===== src/rtl/vend_sequencer.sv =====
// Vending purchase/refund sequencer: price check, timed dispense, coin-by-coin change, then clears credit.
// Optional hopper ack watchdog with sticky FAULT state is enabled by defining VEND_ACK_TIMEOUT_EN.
module vend_sequencer #(
  parameter int unsigned AMT_W       = 8,
  parameter int unsigned PRICE0      = 3,
  parameter int unsigned PRICE1      = 5,
  parameter int unsigned PRICE2      = 12,
  parameter int unsigned PRICE3      = 25,
  parameter int unsigned DISP_CYC    = 8,
  parameter int unsigned ACK_TIMEOUT = 1000
) (
  input  logic             clk,
  input  logic             rst,
  input  logic [AMT_W-1:0] credit,
  input  logic [1:0]       sel,
  input  logic             buy,
  input  logic             cancel,
  input  logic             coin_ack,
  output logic             dispense,
  output logic [1:0]       item,
  output logic             coin_req,
  output logic [1:0]       coin_val,
  output logic             credit_clr,
  output logic             err_funds,
  output logic             busy,
  output logic             fault,
  output logic [2:0]       state_dbg
);

  localparam int DC_W = $clog2(DISP_CYC + 1);

`ifdef VEND_ACK_TIMEOUT_EN
  typedef enum logic [2:0] {
    S_IDLE, S_CHECK, S_DISPENSE, S_CHG_REQ, S_CHG_GAP, S_CLEAR, S_FAULT
  } state_t;
`else
  typedef enum logic [2:0] {
    S_IDLE, S_CHECK, S_DISPENSE, S_CHG_REQ, S_CHG_GAP, S_CLEAR
  } state_t;
`endif

  state_t           state_q, state_d;
  logic [1:0]       sel_q, sel_d;
  logic [AMT_W-1:0] amt_q, amt_d;
  logic [DC_W-1:0]  disp_cnt_q, disp_cnt_d;
  logic [AMT_W-1:0] price;
  logic [1:0]       coin_code;
  logic [AMT_W-1:0] coin_amt;

  function automatic logic [AMT_W-1:0] price_of(input logic [1:0] s);
    case (s)
      2'd0:    return AMT_W'(PRICE0);
      2'd1:    return AMT_W'(PRICE1);
      2'd2:    return AMT_W'(PRICE2);
      default: return AMT_W'(PRICE3);
    endcase
  endfunction

  // Greedy pick: largest coin not exceeding the remaining change.
  function automatic logic [1:0] pick_coin(input logic [AMT_W-1:0] a);
    if (a >= AMT_W'(20))      return 2'd3;
    else if (a >= AMT_W'(10)) return 2'd2;
    else if (a >= AMT_W'(5))  return 2'd1;
    else                      return 2'd0;
  endfunction

  function automatic logic [AMT_W-1:0] coin_value(input logic [1:0] c);
    case (c)
      2'd0:    return AMT_W'(1);
      2'd1:    return AMT_W'(5);
      2'd2:    return AMT_W'(10);
      default: return AMT_W'(20);
    endcase
  endfunction

  assign price     = price_of(sel_q);
  assign coin_code = pick_coin(amt_q);
  assign coin_amt  = coin_value(coin_code);
  assign state_dbg = state_q;

`ifdef VEND_ACK_TIMEOUT_EN
  localparam int TO_W = $clog2(ACK_TIMEOUT + 1);
  logic [TO_W-1:0] to_cnt_q, to_cnt_d;
  logic            to_expired;

  // Restarts whenever CHG_REQ is left, so each coin request gets a full window.
  assign to_cnt_d   = (state_q == S_CHG_REQ) ? to_cnt_q + TO_W'(1) : '0;
  assign to_expired = (to_cnt_q == TO_W'(ACK_TIMEOUT - 1));
  assign fault      = (state_q == S_FAULT);

  always_ff @(posedge clk or negedge rst) begin
    if (!rst) to_cnt_q <= '0;
    else      to_cnt_q <= to_cnt_d;
  end
`else
  logic [31:0] unused_ack_timeout;
  assign unused_ack_timeout = 32'(ACK_TIMEOUT);
  assign fault              = 1'b0;
`endif

  assign disp_cnt_d = (state_q == S_DISPENSE) ? disp_cnt_q + DC_W'(1) : '0;

  always_ff @(posedge clk or negedge rst) begin
    if (!rst) begin
      state_q    <= S_IDLE;
      sel_q      <= '0;
      amt_q      <= '0;
      disp_cnt_q <= '0;
    end else begin
      state_q    <= state_d;
      sel_q      <= sel_d;
      amt_q      <= amt_d;
      disp_cnt_q <= disp_cnt_d;
    end
  end

  always_comb begin
    state_d    = state_q;
    sel_d      = sel_q;
    amt_d      = amt_q;
    dispense   = 1'b0;
    item       = 2'd0;
    coin_req   = 1'b0;
    coin_val   = 2'd0;
    credit_clr = 1'b0;
    err_funds  = 1'b0;
    busy       = (state_q != S_IDLE);
    case (state_q)
      S_IDLE: begin
        // Cancel has priority over a simultaneous buy.
        if (cancel) begin
          amt_d   = credit;
          state_d = (credit == '0) ? S_CLEAR : S_CHG_REQ;
        end else if (buy) begin
          sel_d   = sel;
          amt_d   = credit;
          state_d = S_CHECK;
        end
      end
      S_CHECK: begin
        if (amt_q >= price) begin
          amt_d   = amt_q - price;
          state_d = S_DISPENSE;
        end else begin
          err_funds = 1'b1;
          state_d   = S_IDLE;
        end
      end
      S_DISPENSE: begin
        dispense = 1'b1;
        item     = sel_q;
        if (disp_cnt_q == DC_W'(DISP_CYC - 1))
          state_d = (amt_q != '0) ? S_CHG_REQ : S_CLEAR;
      end
      S_CHG_REQ: begin
        coin_req = 1'b1;
        coin_val = coin_code;
        if (coin_ack) begin
          amt_d   = amt_q - coin_amt;
          state_d = S_CHG_GAP;
        end
`ifdef VEND_ACK_TIMEOUT_EN
        else if (to_expired) begin
          state_d = S_FAULT;
        end
`endif
      end
      S_CHG_GAP: state_d = (amt_q != '0) ? S_CHG_REQ : S_CLEAR;
      S_CLEAR: begin
        credit_clr = 1'b1;
        state_d    = S_IDLE;
      end
`ifdef VEND_ACK_TIMEOUT_EN
      S_FAULT: state_d = S_FAULT;
`endif
      default: state_d = S_IDLE;
    endcase
  end

endmodule


===== config.mk =====
export PLATFORM = ihp-sg13g2
export DESIGN_NAME = vend_sequencer
export DESIGN_NICKNAME = d
export VERILOG_FILES = /design/src/rtl/vend_sequencer.sv
export SDC_FILE = /design/constraint.sdc
export NUM_CORES = 1
export LEC_CHECK = 0
export ABC_AREA = 1
export BUFFER_PORTS_ARGS = -buffer_cell sg13g2_buf_2
export CELL_PAD_IN_SITES_DETAIL_PLACEMENT = 0
export CELL_PAD_IN_SITES_GLOBAL_PLACEMENT = 1
export CORE_ASPECT_RATIO = 1.25
export CORE_UTILIZATION = 45
export CTS_CLUSTER_DIAMETER = 80
export CTS_CLUSTER_SIZE = 4
export DETAILED_ROUTE_END_ITERATION = 10
export HOLD_SLACK_MARGIN = 0.15
export PLACE_DENSITY_LB_ADDON = 0.1
export SLEW_MARGIN = 20
export SYNTH_ARGS = -nofsm -noshare
export SYNTH_HDL_FRONTEND = slang
export SYNTH_SLANG_ARGS = --single-unit
export TNS_END_PERCENT = 30

===== constraint.sdc =====
create_clock -name clk -period 2.3 [get_ports clk]
set_clock_uncertainty 0.05 [all_clocks]
set_input_delay 0.115 -clock clk [delete_from_list [all_inputs] [get_ports clk]]
set_output_delay 0.115 -clock clk [all_outputs]
set_load 0.01 [all_outputs]

===== ihp-sg13g2_excerpts/config.mk =====
# Some lines of ihp-sg13g2/config.mk
# A value set with ?= is a default, which the design's own settings replace.
export DONT_USE_CELLS += \
sg13g2_lgcp_1 \
sg13g2_sighold \
sg13g2_slgcp_1 \
sg13g2_dfrbp_2
export MIN_ROUTING_LAYER    ?= Metal2
export MAX_ROUTING_LAYER    ?= Metal5

===== ihp-sg13g2_excerpts/tech.lef =====
# Some lines of ihp-sg13g2/lef/sg13g2_tech.lef
LAYER Metal2
  TYPE ROUTING ;
  DIRECTION VERTICAL ;
  PITCH 0.48 ;
  WIDTH 0.20 ;
END Metal2
LAYER Metal3
  TYPE ROUTING ;
  DIRECTION HORIZONTAL ;
  PITCH 0.42 ;
  WIDTH 0.20 ;
END Metal3
LAYER Metal4
  TYPE ROUTING ;
  DIRECTION VERTICAL ;
  PITCH 0.48 ;
  WIDTH 0.20 ;
END Metal4
LAYER Metal5
  TYPE ROUTING ;
  DIRECTION HORIZONTAL ;
  PITCH 0.42 ;
  WIDTH 0.20 ;
END Metal5
# Some lines of ihp-sg13g2/lef/sg13g2_stdcell.lef
SITE CoreSite
  CLASS CORE ;
  SIZE 0.48 BY 3.78 ;
END CoreSite

===== ihp-sg13g2_excerpts/setRC.tcl =====
# Some lines of ihp-sg13g2/setRC.tcl
# Resistance in kohm and capacitance in pF, per um of wire. Final timing uses extracted values instead.
set_layer_rc -layer Metal2 -resistance 2.53519E-03 -capacitance 1.69121E-04
set_layer_rc -layer Metal3 -resistance 1.54329E-03 -capacitance 1.82832E-04
set_layer_rc -layer Metal4 -resistance 6.31424E-04 -capacitance 1.66454E-04
set_layer_rc -layer Metal5 -resistance 6.84051E-04 -capacitance 8.57431E-05
set_wire_rc -signal -resistance 2.07259E-03 -capacitance 1.73072E-04
set_wire_rc -clock -resistance 2.48603E-03 -capacitance 1.44812E-04

===== ihp-sg13g2_excerpts/cells.lib =====
/* An excerpt, not the whole library; the values are those that the flow read. Cells: for some kinds
   of gate, the type with the most instances after synthesis (run 1). Some cells of the worst setup
   path after layout (run 1) are included. Some of that path's arcs have their delay table, with
   only the index points near the path's slews and loads. Other cells, attributes and tables are
   omitted. */
/* ihp-sg13g2/lib/sg13g2_stdcell_typ_1p20V_25C.lib */
library (sg13g2_stdcell_typ_1p20V_25C) {
  delay_model : table_lookup;
  capacitive_load_unit (1,pf);
  leakage_power_unit : "1pW";
  time_unit : "1ns";
  voltage_unit : "1V";
  nom_temperature : 25;
  nom_voltage : 1.2;
  operating_conditions (sg13g2_stdcell_typ_1p20V_25C) {
    process : 1;
    temperature : 25;
    voltage : 1.2;
  }
  lu_table_template (TIMING_DELAY_7x7ds1) {
    variable_1 : input_net_transition;
    variable_2 : total_output_net_capacitance;
  }
  cell (sg13g2_a21oi_1) {
    area : 9.072;
    cell_leakage_power : 114.477;
    pin (Y) {
      direction : "output";
      function : "!((A1*A2)+B1)";
    }
    pin (A1) {
      direction : "input";
      capacitance : 0.00301392;
    }
    pin (A2) {
      direction : "input";
      capacitance : 0.00304949;
    }
    pin (B1) {
      direction : "input";
      capacitance : 0.00287829;
    }
  }
  cell (sg13g2_a21oi_2) {
    area : 14.5152;
    pin (Y) {
      direction : "output";
      function : "!((A1*A2)+B1)";
      timing () {
        related_pin : "A2";
        timing_sense : negative_unate;
        timing_type : combinational;
        cell_rise (TIMING_DELAY_7x7ds1) {
          index_1 ("0.0186, 0.0966");
          index_2 ("0.001, 0.0468, 0.078");
          values ( \
            "0.0509954, 0.185723, 0.276053", \
            "0.0785486, 0.218856, 0.309313" \
          );
        }
      }
    }
    pin (A1) {
      direction : "input";
      capacitance : 0.00581304;
    }
    pin (A2) {
      direction : "input";
      capacitance : 0.00608028;
    }
    pin (B1) {
      direction : "input";
      capacitance : 0.00564011;
    }
  }
  cell (sg13g2_buf_1) {
    area : 7.2576;
    pin (X) {
      direction : "output";
      function : "A";
      timing () {
        related_pin : "A";
        timing_sense : positive_unate;
        timing_type : combinational;
        cell_rise (TIMING_DELAY_7x7ds1) {
          index_1 ("0.0186, 0.0966, 0.174");
          index_2 ("0.0234, 0.039");
          values ( \
            "0.115315, 0.158891", \
            "0.149228, 0.192875", \
            "0.170779, 0.214343" \
          );
        }
      }
    }
    pin (A) {
      direction : "input";
      capacitance : 0.00226339;
    }
  }
  cell (sg13g2_dfrbpq_1) {
    area : 48.9888;
    cell_leakage_power : 510.516;
    pin (Q) {
      direction : "output";
      function : "IQ";
      timing () {
        related_pin : "CLK";
        timing_sense : non_unate;
        timing_type : rising_edge;
        cell_rise (TIMING_DELAY_7x7ds1) {
          index_1 ("0.0186, 0.0966, 0.174");
          index_2 ("0.0234, 0.039");
          values ( \
            "0.221556, 0.264872", \
            "0.259702, 0.303134", \
            "0.28525, 0.328671" \
          );
        }
      }
    }
    pin (CLK) {
      direction : "input";
      capacitance : 0.00276968;
    }
    pin (D) {
      direction : "input";
      capacitance : 0.00141962;
    }
    pin (RESET_B) {
      direction : "input";
      capacitance : 0.00508666;
    }
    ff (IQ,IQN) {
      clear : "RESET_B'";
      clocked_on : "CLK";
      next_state : "D";
    }
  }
  cell (sg13g2_inv_1) {
    area : 5.4432;
    cell_leakage_power : 63.0032;
    pin (Y) {
      direction : "output";
      function : "!(A)";
    }
    pin (A) {
      direction : "input";
      capacitance : 0.00286745;
    }
  }
  cell (sg13g2_nand2_1) {
    area : 7.2576;
    cell_leakage_power : 81.2456;
    pin (Y) {
      direction : "output";
      function : "!(A*B)";
    }
    pin (A) {
      direction : "input";
      capacitance : 0.00288593;
    }
    pin (B) {
      direction : "input";
      capacitance : 0.00297812;
    }
  }
  cell (sg13g2_nand2_2) {
    area : 10.8864;
    pin (Y) {
      direction : "output";
      function : "!(A*B)";
      timing () {
        related_pin : "A";
        timing_sense : negative_unate;
        timing_type : combinational;
        cell_rise (TIMING_DELAY_7x7ds1) {
          index_1 ("0.0186, 0.0966, 0.174");
          index_2 ("0.001, 0.0468");
          values ( \
            "0.0204448, 0.0866931", \
            "0.0389719, 0.129352", \
            "0.0479238, 0.162963" \
          );
        }
      }
    }
    pin (A) {
      direction : "input";
      capacitance : 0.00559162;
    }
    pin (B) {
      direction : "input";
      capacitance : 0.00571313;
    }
  }
  cell (sg13g2_nor2_1) {
    area : 7.2576;
    cell_leakage_power : 82.9235;
    pin (Y) {
      direction : "output";
      function : "!(A+B)";
    }
    pin (A) {
      direction : "input";
      capacitance : 0.00304068;
    }
    pin (B) {
      direction : "input";
      capacitance : 0.00291906;
    }
  }
}

After elaboration in Yosys (flattened, before gate mapping)
Cells that the tools add are included.
{ "classes": {"add_sub_neg": 3, "reduce_logical": 10, "n_mux": 26, "order_cmp": 4, "eq_ne": 14, "bitwise_logic": 1} }
{ "op_table": {"columns": ["operator", "count"], "rows": [
  ["$mux W8", 4],
  ["$pmux W5 S3", 2],
  ["$pmux W8 S3", 1],
  ["$mux W3", 6],
  ["$sub A8 B8 Y8", 2],
  ["$pmux W3 S5", 1],
  ["$mux W2", 5],
  ["$ge A8 B3 Y1 const B", 1],
  ["$ge A8 B4 Y1 const B", 1],
  ["$ge A8 B5 Y1 const B", 1],
  ["$ge A8 B8 Y1", 1],
  ["$logic_not A8 Y1", 1],
  ["$reduce_bool A8 Y1", 1],
  ["$eq A3 B2 Y1 const B", 2],
  ["$eq A3 B3 Y1 const B", 2],
  ["$mux W1", 6],
  ["$reduce_and A3 Y1", 2],
  ["$reduce_bool A3 Y1", 2],
  ["$add A4 B1 Y4 const B", 1],
  ["$eq A2 B1 Y1 const B", 2],
  ["$eq A2 B2 Y1 const B", 2],
  ["$eq A4 B3 Y1 const B", 1],
  ["$logic_not A2 Y1", 2],
  ["$mux W4", 1],
  ["other kinds (7)", 8]
]} }
{ "word_totals": {"wordCells": 62, "register_bits": 17, "input_bits": 15, "output_inout_bits": 13} }

Depth between registers and ports, before layout
Gate-level depths: netlist (run 1).
{ "depth": {"depth_word": 9, "mapped_depth": 16, "depth_no_buf": 16} }

Worst setup path before layout (run 1)
No wires, ideal clock.
{ "synth_path": {"path_type": "register to register", "startpoint": "register sel_q[1]", "endpoint": "register amt_q[6]", "arrival_ns": 1.264, "setup_time_ns": 0.121, "n_path_buf": 0, "slack_ns": 0.864, "path_stages_with_launch": 14, "synth_period_minus_slack_ns": 1.436, "required_ns": 2.129, "path_cell_list": "dfrbpq_1 > inv_4 > o21ai_1 > a21oi_2 > o21ai_1 > nand2_2 > nand2_2 > nand2_2 > nand4_1 > nand2_2 > inv_4 > nand2_2 > nor2_2 > a21oi_2"} }
{ "synth_via": {"elab_chain_len": 5, "elab_cells_between_ends": 10, "cone_classes": "add/sub: 1; order compare: 1; eq/ne: 3; mux: 3; reduce/logical: 2"} }
{ "synth_rtl": {"columns": ["item", "line_no", "rtl"], "rows": [
  ["start: declaration", "43", "logic [1:0] sel_q, sel_d;"],
  ["start signal: assignment", "111", "sel_q <= sel_d;"],
  ["$eq A2 B2 Y1, or another cell as far along", "51", "case (s)"],
  ["$pmux W5 S3 (*)", "51", null],
  ["$sub A8 B8 Y8 or $ge A8 B8 Y1 (tied branches)", "142, 141", null],
  ["$mux W8 or $ne A2 B2 Y1 (tied branches)", null, null],
  ["$pmux W8 S3 or $reduce_and A4 Y1 (tied branches)", null, null],
  ["end signal: assignment", "112", "amt_q <= amt_d;"],
  ["end: declaration", "44", "logic [AMT_W-1:0] amt_q, amt_d;"]
]} }
Every way passes the cells marked *; elsewhere a longest branch is shown, timed or not. The select of a mux whose other input is x is not followed.
A chain may end at the register's enable or synchronous reset.

Worst setup path after layout (run 1)
Same ends and word-level chain as after synthesis.

The excerpt's cells in the synthesized netlist (run 1)
{ "synth_cells_by_type": {"columns": ["cell_type", "count", "area_um2"], "rows": [
  ["nand2_1", 46, 333.8],
  ["inv_1", 27, 147.0],
  ["nor2_1", 26, 188.7],
  ["a21oi_1", 23, 208.7],
  ["dfrbpq_1", 17, 832.8],
  ["nand2_2", 8, 87.1],
  ["a21oi_2", 3, 43.5],
  ["buf_1", 1, 7.3],
  ["other types (18)", 69, 696.6],
  ["total", 220, 2545.5]
]} }

Worst setup path after layout (run 1), arc by arc
With extracted wires. A load is pins plus wire; the timer also models wire resistance, so a delay can differ from the table's value at that load.
{ "layout_path_start": {"path_type": "register to register", "launch_clk_at_ns": 0.1825} }
{ "layout_arcs": {"columns": ["cell_type", "pins", "edges", "input_wire_delay_ns", "input_transition_ns", "fanout", "output_load_pF", "cell_delay_ns"], "rows": [
  ["dfrbpq_1", "CLK->Q", "rise->rise", 0.0000, 0.0384, 5, 0.0281, 0.2443],
  ["nand2_1", "B->Y", "rise->fall", 0.0001, 0.1198, 3, 0.0186, 0.1504],
  ["nand2_1", "B->Y", "fall->rise", 0.0003, 0.1241, 2, 0.0094, 0.0905],
  ["xnor2_1", "B->Y", "rise->rise", 0.0001, 0.0677, 3, 0.0127, 0.1369],
  ["o21ai_1", "A2->Y", "rise->fall", 0.0001, 0.1370, 2, 0.0114, 0.1225],
  ["nand2_2", "A->Y", "fall->rise", 0.0001, 0.0868, 2, 0.0097, 0.0532],
  ["nand2_2", "A->Y", "rise->fall", 0.0001, 0.0481, 2, 0.0106, 0.0582],
  ["nand2_2", "A->Y", "fall->rise", 0.0001, 0.0466, 5, 0.0207, 0.0592],
  ["nand4_1", "A->Y", "rise->fall", 0.0003, 0.0636, 2, 0.0107, 0.1516],
  ["nand2_2", "A->Y", "fall->rise", 0.0001, 0.1509, 3, 0.0127, 0.0726],
  ["buf_1", "A->X", "rise->rise", 0.0001, 0.0570, 8, 0.0388, 0.1751],
  ["inv_4", "A->Y", "rise->fall", 0.0002, 0.1634, 7, 0.0326, 0.0755],
  ["nand2_2", "A->Y", "fall->rise", 0.0003, 0.0547, 1, 0.0066, 0.0384],
  ["nor2_2", "B->Y", "rise->fall", 0.0000, 0.0378, 1, 0.0065, 0.0324],
  ["a21oi_2", "A2->Y", "fall->rise", 0.0000, 0.0343, 1, 0.0025, 0.0610]
]} }
{ "layout_capture": {"arrival_ns": 1.7064, "required_ns": 2.3137, "slack_ns": 0.6074} }

==> out/results.md, run 1 <==
| Result | Reported |
| --- | --- |
| Status | completed |
| Number of sinks driven by the clock tree | 17 |
| Cell with the most instances after synthesis | sg13g2_nand2_1 |
| Switching part of the total power | 43.1% |
| Critical path start-end classification | flop to flop |
| Clock buffer depth | 2 |
| Metal2 routed wirelength after detailed routing | 2930 um |
| Largest family of logic cells by synthesized area | simple AND/OR/NAND/NOR gates |
| Fraction of layout instances using a drive strength above 1 | 18.8% |
| Metal3 routed WL | 2300 um |
| Worst-skew pair later-pin latency | 0.19 ns |
| Antenna-violating nets left | 0 |
| Post-layout nets | 280 |
| Root Buffer | sg13g2_buf_4 |
| First-pass GRT wire length | 8920 um |
| Number of vias after detailed routing | 1531 |
| Maximum number of pins on one net before global-route repair | 9 |
| Area share of xor/xnor cells in the synthesized design | 1.71% |
| Final setup violation count | 0 |
| Cell at the slowest stage of the critical path | sg13g2_dfrbpq_1 |
| Arrival time at the worst endpoint | 1.71 ns |
| Dominant cell type by count on the critical path | sg13g2_nand2_2 |
| Via count of the first global-routing pass | 1509 |
| Portion of synthesized cell area occupied by the leading cell type | 32.7% |
| Site row count | 21 |
| Number of gates resized after cts | 0 |
| Pins over their fanout limit | 0 |
| Min Clock Period, post-route | 1.69 ns |
| I/O pin count | 28 |
| Ordered cell list for the critical path | nand2_1, nand2_1, xnor2_1, o21ai_1, nand2_2, nand2_2, nand2_2, nand4_1, nand2_2, buf_1, inv_4, nand2_2, nor2_2, a21oi_2 |
| Syn avg cell area | 11.6 sq um |
| Gate power share | 56.0% |
| Synthesized net count | 235 |
| Total of max-cap violations | 0 |
| Pwr/cell area | 623 mW/mm^2 |
| Clock buffers created by TritonCTS | 5 |
| Post-synthesis cell type with the largest combined area | sg13g2_dfrbpq_1 |
| Share of the yosys chip area belonging to registers | 32.7% |
| Switching power of the nets | 0.814 mW |
| Prevailing post-synth register cell | sg13g2_dfrbpq_1 |
| FILL cells | 327 |
| Number of DRC violations after detailed-routing iteration 0 | 75 |
| Synth cell count leaders | sg13g2_nand2_1, sg13g2_inv_1, sg13g2_nor2_1 |
| Number of iterations in the first detailed-routing pass | 4 |
| Sequential cell area in the final layout | 833 sq um |
| Top post-synthesis cells by area | sg13g2_dfrbpq_1, sg13g2_nand2_1, sg13g2_a21oi_1, sg13g2_nor2_1, sg13g2_inv_1 |
| Design Area, Final | 0.00303 sq mm |
| Non-filler cells in the finished layout | 266 |
| Number of register bits inferred by synthesis | 17 |
| Placeable core area | 0.00530 sq mm |
| Initial cell density of the core | 48.1% |
| Tap cells | 0 |
| Inst Count DP | 250 |
| Worst Tran Pin Value | 0.308 ns |
| Depth of the CTS H-tree | 2 |
| Area of the multi-input gates | 0.00153 sq mm |
| Cell-internal power | 1.07 mW |
| Aggregate routed wire length | 5390 um |
| Total placed instance area | 0.00281 sq mm |
| Post-Syn Area | 0.00255 sq mm |
| Number of antenna cells inserted | 0 |
| Maximum fanout along the worst path | 8 |
| Post-CTS Hold Fix Bufs | 8 |
| Routed wire length on Metal4 | 158 um |
| Max-slew violations | 0 |
| Share of total power in the clock network | 8.2% |
| Post-route fraction of the period consumed by the critical path | 73.6% |
| Port buffer count | 26 |
| Synth-to-layout area growth | 19.0% |
| Post-CTS Repair Setup Buffers | 0 |
| Full die area | 0.0122 sq mm |
| Unique masters post-synth | 26 |
| CTS tree | done |
| Die Wd | 102 um |
| Post-synthesis compound-gate area fraction | 18.5% |
| Average detailed-routed wire length per instance | 20.3 um |
| Number of cells produced by synthesis | 220 |
| Leakage | 152 nW |
| DRC violation count after routing | 0 |
| Max Clock Freq | 591 MHz |
| Worst min-delay path class | primary input to flop |
| Multiplexer share of the synthesized area | 0% |
| GRT Overall Usage | 6.70% |
| Number of antenna violations at the first check in global routing | 0 |
| Type of element capturing the critical path | flop |
| Unrepaired setup endpoints after global routing | no |
| Data required, critical path | 2.31 ns |
| Worst supply voltage drop on vdd | 5.98 mV |
| Rel. slew slack | 87.7% |
| Clock transition at path regs | 0.04 ns |
| Number of failing hold endpoints at the final stage | 0 |
| Part of the power in registers | 35.8% |
| Height of the die | 119 um |
| Fraction of the mapped netlist area in simple logic gates | 39.9% |
| Number of warnings reported in the yosys synthesis log | 1 |
| Final weighted congestion in routability-driven placement | 0.529 |
| Total overflow reported by the global router | 0 |
| CP max stage delay | 0.24 ns |
| Core utilization of the finished layout | 57.2% |
| Routed vias/inst | 5.76 |
| Final sum of negative setup slack | 0 ns |
| Kind of launch point of the worst setup path | flop |
| Uppermost routed layer | Metal4 |
| Detailed Place HPWL | 4440 um |
logic make-up after synthesis:
family / Yosys count
AO/OA/AOI/OAI: 48
XOR/XNOR: 3
buffers and inverters: 30
flip-flops: 17
other: 1
AND/OR/NAND/NOR: 121
final timing paths:
check / start / to / slack (ns) / depth (start not counted)
min in group asynchronous: rst / disp_cnt_q[2] / 0.43 / 2
max reg2reg: sel_q[1] / amt_q[6] / 0.61 / 14
max in group asynchronous: rst / amt_q[3] / 1.48 / 3
min reg2reg: disp_cnt_q[0] / disp_cnt_q[0] / 0.22 / 1
min: credit[4] / amt_q[4] / 0.18 / 5
max: sel_q[1] / amt_q[6] / 0.61 / 14
state kept, by name, summed over array words and instances, names as in the netlist:
register / flops
amt_q: 8
sel_q: 2
state_dbg: 3
disp_cnt_q: 4
worst max-delay path: cells and delay by family (launching register included):
family	cells	cell delay, ns
and+or+nand+nor	9	0.70
xor gates and xnor gates	1	0.14
buffers and inverters	2	0.26
DFF	1	0.24
AOI/OAI and AO/OA	2	0.18
metal layers:
metal | up-vias | track usage, %
Metal5 | - | 0
Metal4 | 0 | 0.0823
Metal3 | 31 | 9.70
Metal2 | 675 | 18.3
Metal1 | 825 | -
per-stage QoR:
stage / total power [mW] / hold WS (ns) / setup slack [ns]
finish: 1.89 / 0.185 / 0.607
global route: 2.07 / 0.195 / 0.428
CTS: 1.89 / 0.179 / 0.615
detailed placement: 1.70 / 0.215 / 0.634
global placement: 1.70 / 0.214 / 0.701
floorplan: 1.42 / 0.162 / 0.864
power by group through the flow:
stage          clock network (mW)  logic [mW]  registers (mW)
2_1_floorplan                   0       0.750           0.666
3_3_place_gp                    0        1.02           0.681
3_5_place_dp                    0        1.02           0.681
4_1_cts                     0.159        1.06           0.676
5_1_grt                     0.175        1.20           0.691
6_report                    0.154        1.06           0.677
layout make-up:
type	instances	share of cell area (%)
Clock buffer	5	2.40
Clock inverter	3	0.539
Inverter	29	5.57
Multi-Input combinational cell	172	50.5
Sequential cell	17	27.5
Tie cell	1	0.240
Timing Repair Buffer	39	13.3
layout by cell type (no fill, tap or decap):
cell and n:
sg13g2_a21oi_2 3, sg13g2_and2_1 1, sg13g2_dlygate4sd3_1 8, sg13g2_nand4_1 2
sg13g2_tielo 1, sg13g2_nor2b_1 6, sg13g2_and3_1 1, sg13g2_a21oi_1 23
sg13g2_nand3b_1 3, sg13g2_dfrbpq_1 17, sg13g2_nor2_2 5, sg13g2_a21o_1 2
sg13g2_buf_1 5, sg13g2_a221oi_1 1, sg13g2_inv_1 30, sg13g2_nand2b_1 3
sg13g2_nor3_1 4, sg13g2_nor2_1 26, sg13g2_buf_4 5, sg13g2_a22oi_1 3
sg13g2_inv_4 2, sg13g2_o21ai_1 16, sg13g2_nor2b_2 1, sg13g2_nor4_1 2
sg13g2_nand3_1 13, sg13g2_xnor2_1 3, sg13g2_nand2_2 8, sg13g2_buf_2 26
sg13g2_nand2_1 46
Power figures use the tool's default switching activity.
==> inputs of run 2 (changes only) <==
--- a/config.mk
+++ b/config.mk
@@ -5,12 +5,12 @@
 export SDC_FILE = /design/constraint.sdc
 export NUM_CORES = 1
 export LEC_CHECK = 0
-export ABC_AREA = 1
+export ABC_AREA = 0
 export BUFFER_PORTS_ARGS = -buffer_cell sg13g2_buf_2
 export CELL_PAD_IN_SITES_DETAIL_PLACEMENT = 0
 export CELL_PAD_IN_SITES_GLOBAL_PLACEMENT = 1
 export CORE_ASPECT_RATIO = 1.25
-export CORE_UTILIZATION = 45
+export CORE_UTILIZATION = 44
 export CTS_CLUSTER_DIAMETER = 80
 export CTS_CLUSTER_SIZE = 4
 export DETAILED_ROUTE_END_ITERATION = 10
==> constraint.sdc (replaced) <==
create_clock -name clk -period 1.6 [get_ports clk]
set_clock_uncertainty 0.05 [all_clocks]
set_input_delay 0.08 -clock clk [delete_from_list [all_inputs] [get_ports clk]]
set_output_delay 0.08 -clock clk [all_outputs]
set_load 0.01 [all_outputs]
==> run 2 against run 1 <==
Final area increased by 17%; wire length increased by 31%; critical path depth decreased by 8.
==> out/results.md, run 2 <==
| Result | Reported | vs previous |
| --- | --- | --- |
| Placeable core area | 0.00630 sq mm | +19% |
| Detailed Place HPWL | 5500 um | +24% |
| Max Clock Freq | 668 MHz |  |
| Data required, critical path | 1.47 ns | -0.84 ns |
| Worst Tran Pin Value | 0.293 ns | -0.0157 ns |
| Routed wire length on Metal4 | 319 um | +100% |
| Metal2 routed wirelength after detailed routing | 3650 um | +25% |
| Arrival time at the worst endpoint | 1.37 ns | -0.34 ns |
| Number of DRC violations after detailed-routing iteration 0 | 111 | +48% |
| Gate power share | 59.2% | +3.2 points |
| Min Clock Period, post-route | 1.50 ns |  |
| Height of the die | 127 um | +6.2% |
| Worst Hold Launch | cancel |  |
| Average detailed-routed wire length per instance | 23.8 um | +18% |
| Number of iterations in the first detailed-routing pass | 4 | unchanged |
| Post-route fraction of the period consumed by the critical path | 93.6% |  |
| Initial cell density of the core | 46.8% | -1.3 points |
| Worst-skew pair later-pin latency | 0.19 ns | about the same |
| Final setup violation count | 0 | unchanged |
| Total chip power | 3.03 mW | +60% |
| Root Buffer | sg13g2_buf_4 |  |
| Antenna-violating nets left | 0 | unchanged |
| Port buffer count | 26 | unchanged |
| Post-layout nets | 311 | +11% |
| FILL cells | 396 | +21% |
| Number of warnings reported in the yosys synthesis log | 1 | unchanged |
| Synth-to-layout area growth | 20.1% |  |
| Critical path start-end classification | flop to primary output |  |
| Flip-flop count of the largest register after layout | 8 | unchanged |
| Synth cell count leaders | sg13g2_nor2_1, sg13g2_o21ai_1, sg13g2_nand2_1 |  |
| Fraction of layout instances using a drive strength above 1 | 11.1% | -7.7 points |
| Unrepaired setup endpoints after global routing | no |  |
| Aggregate routed wire length | 7080 um | +31% |
| GRT Overall Usage | 7.35% | +0.65 points |
| Rel. slew slack | 88.3% | +0.62 points |
| Clock buffer depth | 2 | unchanged |
| Leading cell types in the layout, fill and taps excluded | sg13g2_nor2_1, sg13g2_o21ai_1, sg13g2_buf_2 |  |
| Final weighted congestion in routability-driven placement | 0.490 | -7.4% |
| Maximum fanout along the worst path | 7 | -1 |
| First-pass GRT wire length | 11500 um | +28% |
| Part of the power in registers | 32.8% | -3.0 points |
| Prevailing post-synth register cell | sg13g2_dfrbpq_1 |  |
| Via count of the first global-routing pass | 1860 | +23% |
| Maximum number of pins on one net before global-route repair | 9 | unchanged |
| Share of total power in the clock network | 8.0% | -0.2 points |
| Max-slew violations | 0 | unchanged |
| Post-synthesis cell type with the largest combined area | sg13g2_dfrbpq_1 |  |
| Site row count | 23 | +9.5% |
| Die Wd | 108 um | +5.8% |
| Top post-synthesis cells by area | sg13g2_dfrbpq_1, sg13g2_o21ai_1, sg13g2_nor2_1, sg13g2_a21oi_1, sg13g2_nand2_1 |  |
| Portion of synthesized cell area occupied by the leading cell type | 28.3% | -4.5 points |
| Type of element capturing the critical path | primary output |  |
| Tap cells | 0 | unchanged |
| Number of failing hold endpoints at the final stage | 0 | unchanged |
| Source of the critical timing path | amt_q[3] |  |
| Clock buffers created by TritonCTS | 5 | unchanged |
| Worst min-delay path class | primary input to flop |  |
| Pwr/cell area | 855 mW/mm^2 | +37% |
| Worst r2r src | amt_q[3] |  |
| Design Area, Final | 0.00354 sq mm | +17% |
| Number of sinks driven by the clock tree | 17 | unchanged |
| Cell at the slowest stage of the critical path | sg13g2_a221oi_1 |  |
| CTS tree | done |  |
| Clock transition at path regs | 0.05 ns | about the same |
| Number of cells produced by synthesis | 238 | +8.2% |
| DRC violation count after routing | 0 | unchanged |
| Final sum of negative setup slack | 0 ns | unchanged |
| Routed vias/inst | 6.31 | +9.6% |
| Crit path buf inv count | 1 | -1 |
| Metal3 routed WL | 3110 um | +35% |
| Gate family responsible for the most delay along the worst path | simple AND/OR/NAND/NOR gates |  |
| Status | completed |  |
| Total of max-cap violations | 0 | unchanged |
| Synthesized net count | 253 | +7.7% |
| Number of gates resized after cts | 0 | unchanged |
| Syn avg cell area | 12.4 sq um | +7.1% |
| I/O pin count | 28 | unchanged |
| Ordered cell list for the critical path | nor2b_1, a221oi_1, nand3_1, and2_1, nor4_1, buf_2 |  |
| CP max stage delay | 0.26 ns | +0.02 ns |
| Number of antenna cells inserted | 0 | unchanged |
| Switching part of the total power | 43.6% | +0.53 points |
| Kind of launch point of the worst setup path | flop |  |
| Switching power of the nets | 1.32 mW | +62% |
| Number of vias after detailed routing | 1874 | +22% |
| Cell-internal power | 1.71 mW | +59% |
| Number of register bits inferred by synthesis | 17 | unchanged |
| Worst supply voltage drop on vdd | 13.1 mV | +120% |
| Leakage | 184 nW | +21% |
| Post-Syn Area | 0.00295 sq mm | +16% |
| Full die area | 0.0137 sq mm | +12% |
| Most flops, register | amt_q |  |
| Unique masters post-synth | 30 | +15% |
| Total placed instance area | 0.00322 sq mm | +14% |
| Number of antenna violations at the first check in global routing | 0 | unchanged |
| Depth of the CTS H-tree | 2 | unchanged |
| Pins over their fanout limit | 0 | unchanged |
| Share of the yosys chip area belonging to registers | 28.3% | -4.5 points |
| Total overflow reported by the global router | 0 | unchanged |
run 2: cell families (layout without fill, tap and decap cells):
logic type	after synthesis	after routing	share of synthesized area, %
AO/OA/AOI/OAI	67	67	23.1
flip-flops	17	17	28.3
buffers and inverters	30	89	8.12
other	1	1	0.246
multiplexers	7	7	4.31
AND/OR/NAND/NOR	110	110	33.1
XOR/XNOR	6	6	2.95
run 2: per-layer routing:
metal   track usage, %  vias up  share of wire (%)
Metal4               0        0                4.5
Metal1               -      959                  -
Metal2            19.6      876                 52
Metal3            11.1       39                 44
Metal5               0        -                  0
run 2: final cells by class:
cell class	count	area (sq um)	area share [%]
sequential	17	833	23.5
inverter	13	70.8	2.00
clock buffer	5	72.6	2.05
multi-input combinational	190	1870	52.8
timing repair buffer	68	671	19.0
tie	1	7.26	0.205
clock inverter	3	16.3	0.461
run 2: what timing repair did:
item / 4_1_cts / 5_1_grt
endpoints found under the setup margin: 0 / 1
setup buffers: 0 / 1
hold buffers: 14 / 0
endpoints found under the hold margin: 16 / 0
run 2: metrics by stage:
stage          instances  util, %  hold WS, ns  setup slack [ns]
6_report             297     56.2        0.166             0.103
5_1_grt              297     56.2        0.190           0.00513
4_1_cts              296     56.1        0.165            0.0939
3_5_place_dp         274     51.0        0.226             0.153
3_3_place_gp         274     51.0        0.225             0.152
2_1_floorplan        238        -        0.127             0.382
run 2: final timing paths:
path	end	slack, ns	cells past startpoint
max in group asynchronous	disp_cnt_q[3]	0.80	3
hold reg to reg	disp_cnt_q[0]	0.25	1
setup / recovery	err_funds	0.10	6
min in group asynchronous	sel_q[0]	0.41	2
hold / removal	state_dbg[2]	0.17	5
setup reg to reg	amt_q[7]	0.13	7
run 2: worst register-to-register path, stage by stage (launching register included):
cell and delay (ns):
sg13g2_dfrbpq_1 0.23, sg13g2_buf_1 0.15, sg13g2_or2_1 0.20, sg13g2_o21ai_1 0.22
sg13g2_nand2_1 0.12, sg13g2_a221oi_1 0.18, sg13g2_o21ai_1 0.08, sg13g2_a21o_1 0.12
run 2: power groups by stage:
stage | clock [mW] | sequential, mW | combinational (mW)
floorplan | 0 | 0.935 | 1.35
global placement | 0 | 0.994 | 1.76
detailed placement | 0 | 0.997 | 1.75
CTS | 0.251 | 0.989 | 1.78
global route | 0.271 | 1.01 | 1.99
finish | 0.242 | 0.993 | 1.79
==> inputs of run 3 (changes only) <==
==> constraint.sdc (replaced) <==
create_clock -name clk -period 1.6 [get_ports clk]
set_clock_uncertainty 0.05 [all_clocks]
set_input_delay 0.32 -clock clk [delete_from_list [all_inputs] [get_ports clk]]
set_output_delay 0.32 -clock clk [all_outputs]
set_load 0.01 [all_outputs]
==> run 3 against run 2 <==
Hold slack improved by 0.096 ns; power rose by 3.8%; final cell count fell by 1.0%; maximum frequency fell by 1.5%; register-to-register slack barely moved; clock power barely moved; wire length rose by 0.30%; setup slack got worse by 0.023 ns; utilization fell by 1.6 points; non-clock buffer count fell by 3; via count rose by 0.75%; critical endpoint unchanged; largest cell class unchanged.
==> out/results.md, run 3 (synthesis gave the netlist of run 2 again) <==
| Result | Reported | vs previous |
| --- | --- | --- |
| Data required, critical path | 1.23 ns | -0.24 ns |
| Leakage | 191 nW | +3.9% |
| Unrepaired setup endpoints after global routing | yes |  |
| Max-slew violations | 0 | unchanged |
| Placeable core area | 0.00630 sq mm | unchanged |
| I/O pin count | 28 | unchanged |
| Critical path start-end classification | flop to primary output |  |
| Final sum of negative setup slack | 0 ns | unchanged |
| Clock buffer depth | 2 | unchanged |
| CTS tree | done |  |
| Die Wd | 108 um | unchanged |
| Number of antenna cells inserted | 0 | unchanged |
| Worst Tran Pin Value | 0.327 ns | +0.0345 ns |
| Aggregate routed wire length | 7100 um | +0.30% |
| Min Clock Period, post-route | 1.52 ns | +0.0229 ns |
| DRC violation count after routing | 0 | unchanged |
| Tap cells | 0 | unchanged |
| Pins over their fanout limit | 0 | unchanged |
| Total overflow reported by the global router | 0 | unchanged |
| Leading cell types in the layout, fill and taps excluded | sg13g2_buf_1, sg13g2_buf_2, sg13g2_nor2_1, sg13g2_o21ai_1, sg13g2_nand2_1 |  |
| Clock transition at path regs | 0.04 ns | about the same |
| Number of iterations in the first detailed-routing pass | 4 | unchanged |
| Height of the die | 127 um | unchanged |
| Metal3 routed WL | 3040 um | -2.3% |
| Detailed Place HPWL | 5460 um | -0.81% |
| Core utilization of the finished layout | 54.6% | -1.6 points |
| Inst Count DP | 274 | unchanged |
| Arrival time at the worst endpoint | 1.15 ns | -0.22 ns |
| Antenna-violating nets left | 0 | unchanged |
| Root Buffer | sg13g2_buf_4 |  |
| Leading cell type in the layout, fill and taps excluded | sg13g2_buf_1 |  |
| Max Clock Freq | 658 MHz | -1.5% |
| Cell at the slowest stage of the critical path | sg13g2_a221oi_1 |  |
| Via count of the first global-routing pass | 1844 | -0.86% |
| Routed wire length on Metal4 | 309 um | -3.1% |
| Most flops, register | amt_q |  |
| Flip-flop count of the largest register after layout | 8 | unchanged |
| Maximum number of pins on one net before global-route repair | 9 | unchanged |
| Number of sinks driven by the clock tree | 17 | unchanged |
| Total placed instance area | 0.00323 sq mm | +0.40% |
| Total chip power | 3.14 mW | +3.8% |
| Site row count | 23 | unchanged |
| Initial cell density of the core | 46.8% | unchanged |
| Final setup violation count | 0 | unchanged |
| Depth of the CTS H-tree | 2 | unchanged |
| Synth-to-layout area growth | 16.7% |  |
| Type of element capturing the critical path | primary output |  |
| Port buffer count | 26 | unchanged |
| Number of DRC violations after detailed-routing iteration 0 | 114 | +2.7% |
| Post-route fraction of the period consumed by the critical path | 95.0% | +1.4 points |
| Routed vias/inst | 6.42 | +1.8% |
| Maximum fanout along the worst path | 5 | -2 |
| Average detailed-routed wire length per instance | 24.2 um | +1.3% |
| Final worst setup slack | 0.0798 ns | -0.0229 ns |
| First-pass GRT wire length | 11300 um | -1.5% |
| Clock buffers created by TritonCTS | 5 | unchanged |
| Number of antenna violations at the first check in global routing | 0 | unchanged |
| Final weighted congestion in routability-driven placement | 0.488 | -0.39% |
| Full die area | 0.0137 sq mm | unchanged |
| Rel. slew slack | 86.9% | -1.4 points |
| Number of failing hold endpoints at the final stage | 0 | unchanged |
| Pwr/cell area | 913 mW/mm^2 | +6.8% |
| Worst supply voltage drop on vdd | 14.9 mV | +14% |
| Total of max-cap violations | 0 | unchanged |
| Worst min-delay path class | flop to flop |  |
| Fraction of layout instances using a drive strength above 1 | 14.6% | +3.5 points |
| Worst hold margin | 0.262 ns | +0.0961 ns |
| Design Area, Final | 0.00344 sq mm | -2.8% |
| FILL cells | 388 | -2.0% |
| Ordered cell list for the critical path | inv_2, a221oi_1, nand3_1, and2_1, nor4_2, buf_2 |  |
| Kind of launch point of the worst setup path | flop |  |
| Status | completed |  |
| GRT Overall Usage | 7.27% | -0.083 points |
| Non-filler cells in the finished layout | 294 | -1.0% |
| Number of vias after detailed routing | 1888 | +0.75% |
| CP max stage delay | 0.22 ns | -0.04 ns |
| Post-layout nets | 308 | -0.96% |
| Worst-skew pair later-pin latency | 0.19 ns | about the same |
| Worst setup slack after placement | 0.129 ns | -0.0237 ns |
| Metal2 routed wirelength after detailed routing | 3760 um | +2.8% |
run 3: area by class of cell:
type | instances | area, sq um | area share [%]
clock inverter | 3 | 16.3 | 0.474
clock buffer | 5 | 72.6 | 2.11
inverter | 13 | 72.6 | 2.11
sequential | 17 | 838 | 24.4
tie | 1 | 7.26 | 0.211
multi-input combinational | 190 | 1890 | 55.0
timing repair buffer | 65 | 541 | 15.7
run 3: report_power, final:
| group | total (mW) | internal, mW | switching, mW |
|---|---|---|---|
| clock | 0.239 | 0.121 | 0.118 |
| sequential | 0.997 | 0.841 | 0.156 |
| combinational | 1.91 | 0.817 | 1.09 |
run 3: layer usage:
| layer | track usage (%) | share of wire (%) |
|---|---|---|
| Metal5 | 0 | 0 |
| Metal2 | 19.6 | 53 |
| Metal3 | 10.8 | 43 |
| Metal4 | 0 | 4.3 |
run 3: final timing paths:
| path | start | endpoint | slack, ns | depth (start not counted) |
|---|---|---|---|---|
| max reg2reg | amt_q[2] | amt_q[1] | 0.12 | 8 |
| min | disp_cnt_q[0] | disp_cnt_q[0] | 0.26 | 1 |
| max in group asynchronous | rst | state_dbg[0] | 0.87 | 2 |
| min reg2reg | disp_cnt_q[0] | disp_cnt_q[0] | 0.26 | 1 |
| min in group asynchronous | rst | sel_q[1] | 0.33 | 1 |
| max | sel_q[1] | err_funds | 0.08 | 6 |
run 3: worst max-delay path: cells and delay by family, from the launching register on:
kind / cells / cell delay, ns
buf+inv: 2 / 0.17
compound gates: 1 / 0.22
flops: 1 / 0.21
simple gates: 3 / 0.36
run 3: what timing repair did:
action | in CTS | in global routing
pin swaps | 2 | 4
hold buffers | 0 | 0
resized for setup | 4 | 6
setup endpoints to repair | 2 | 6
setup buffers | 2 | 10
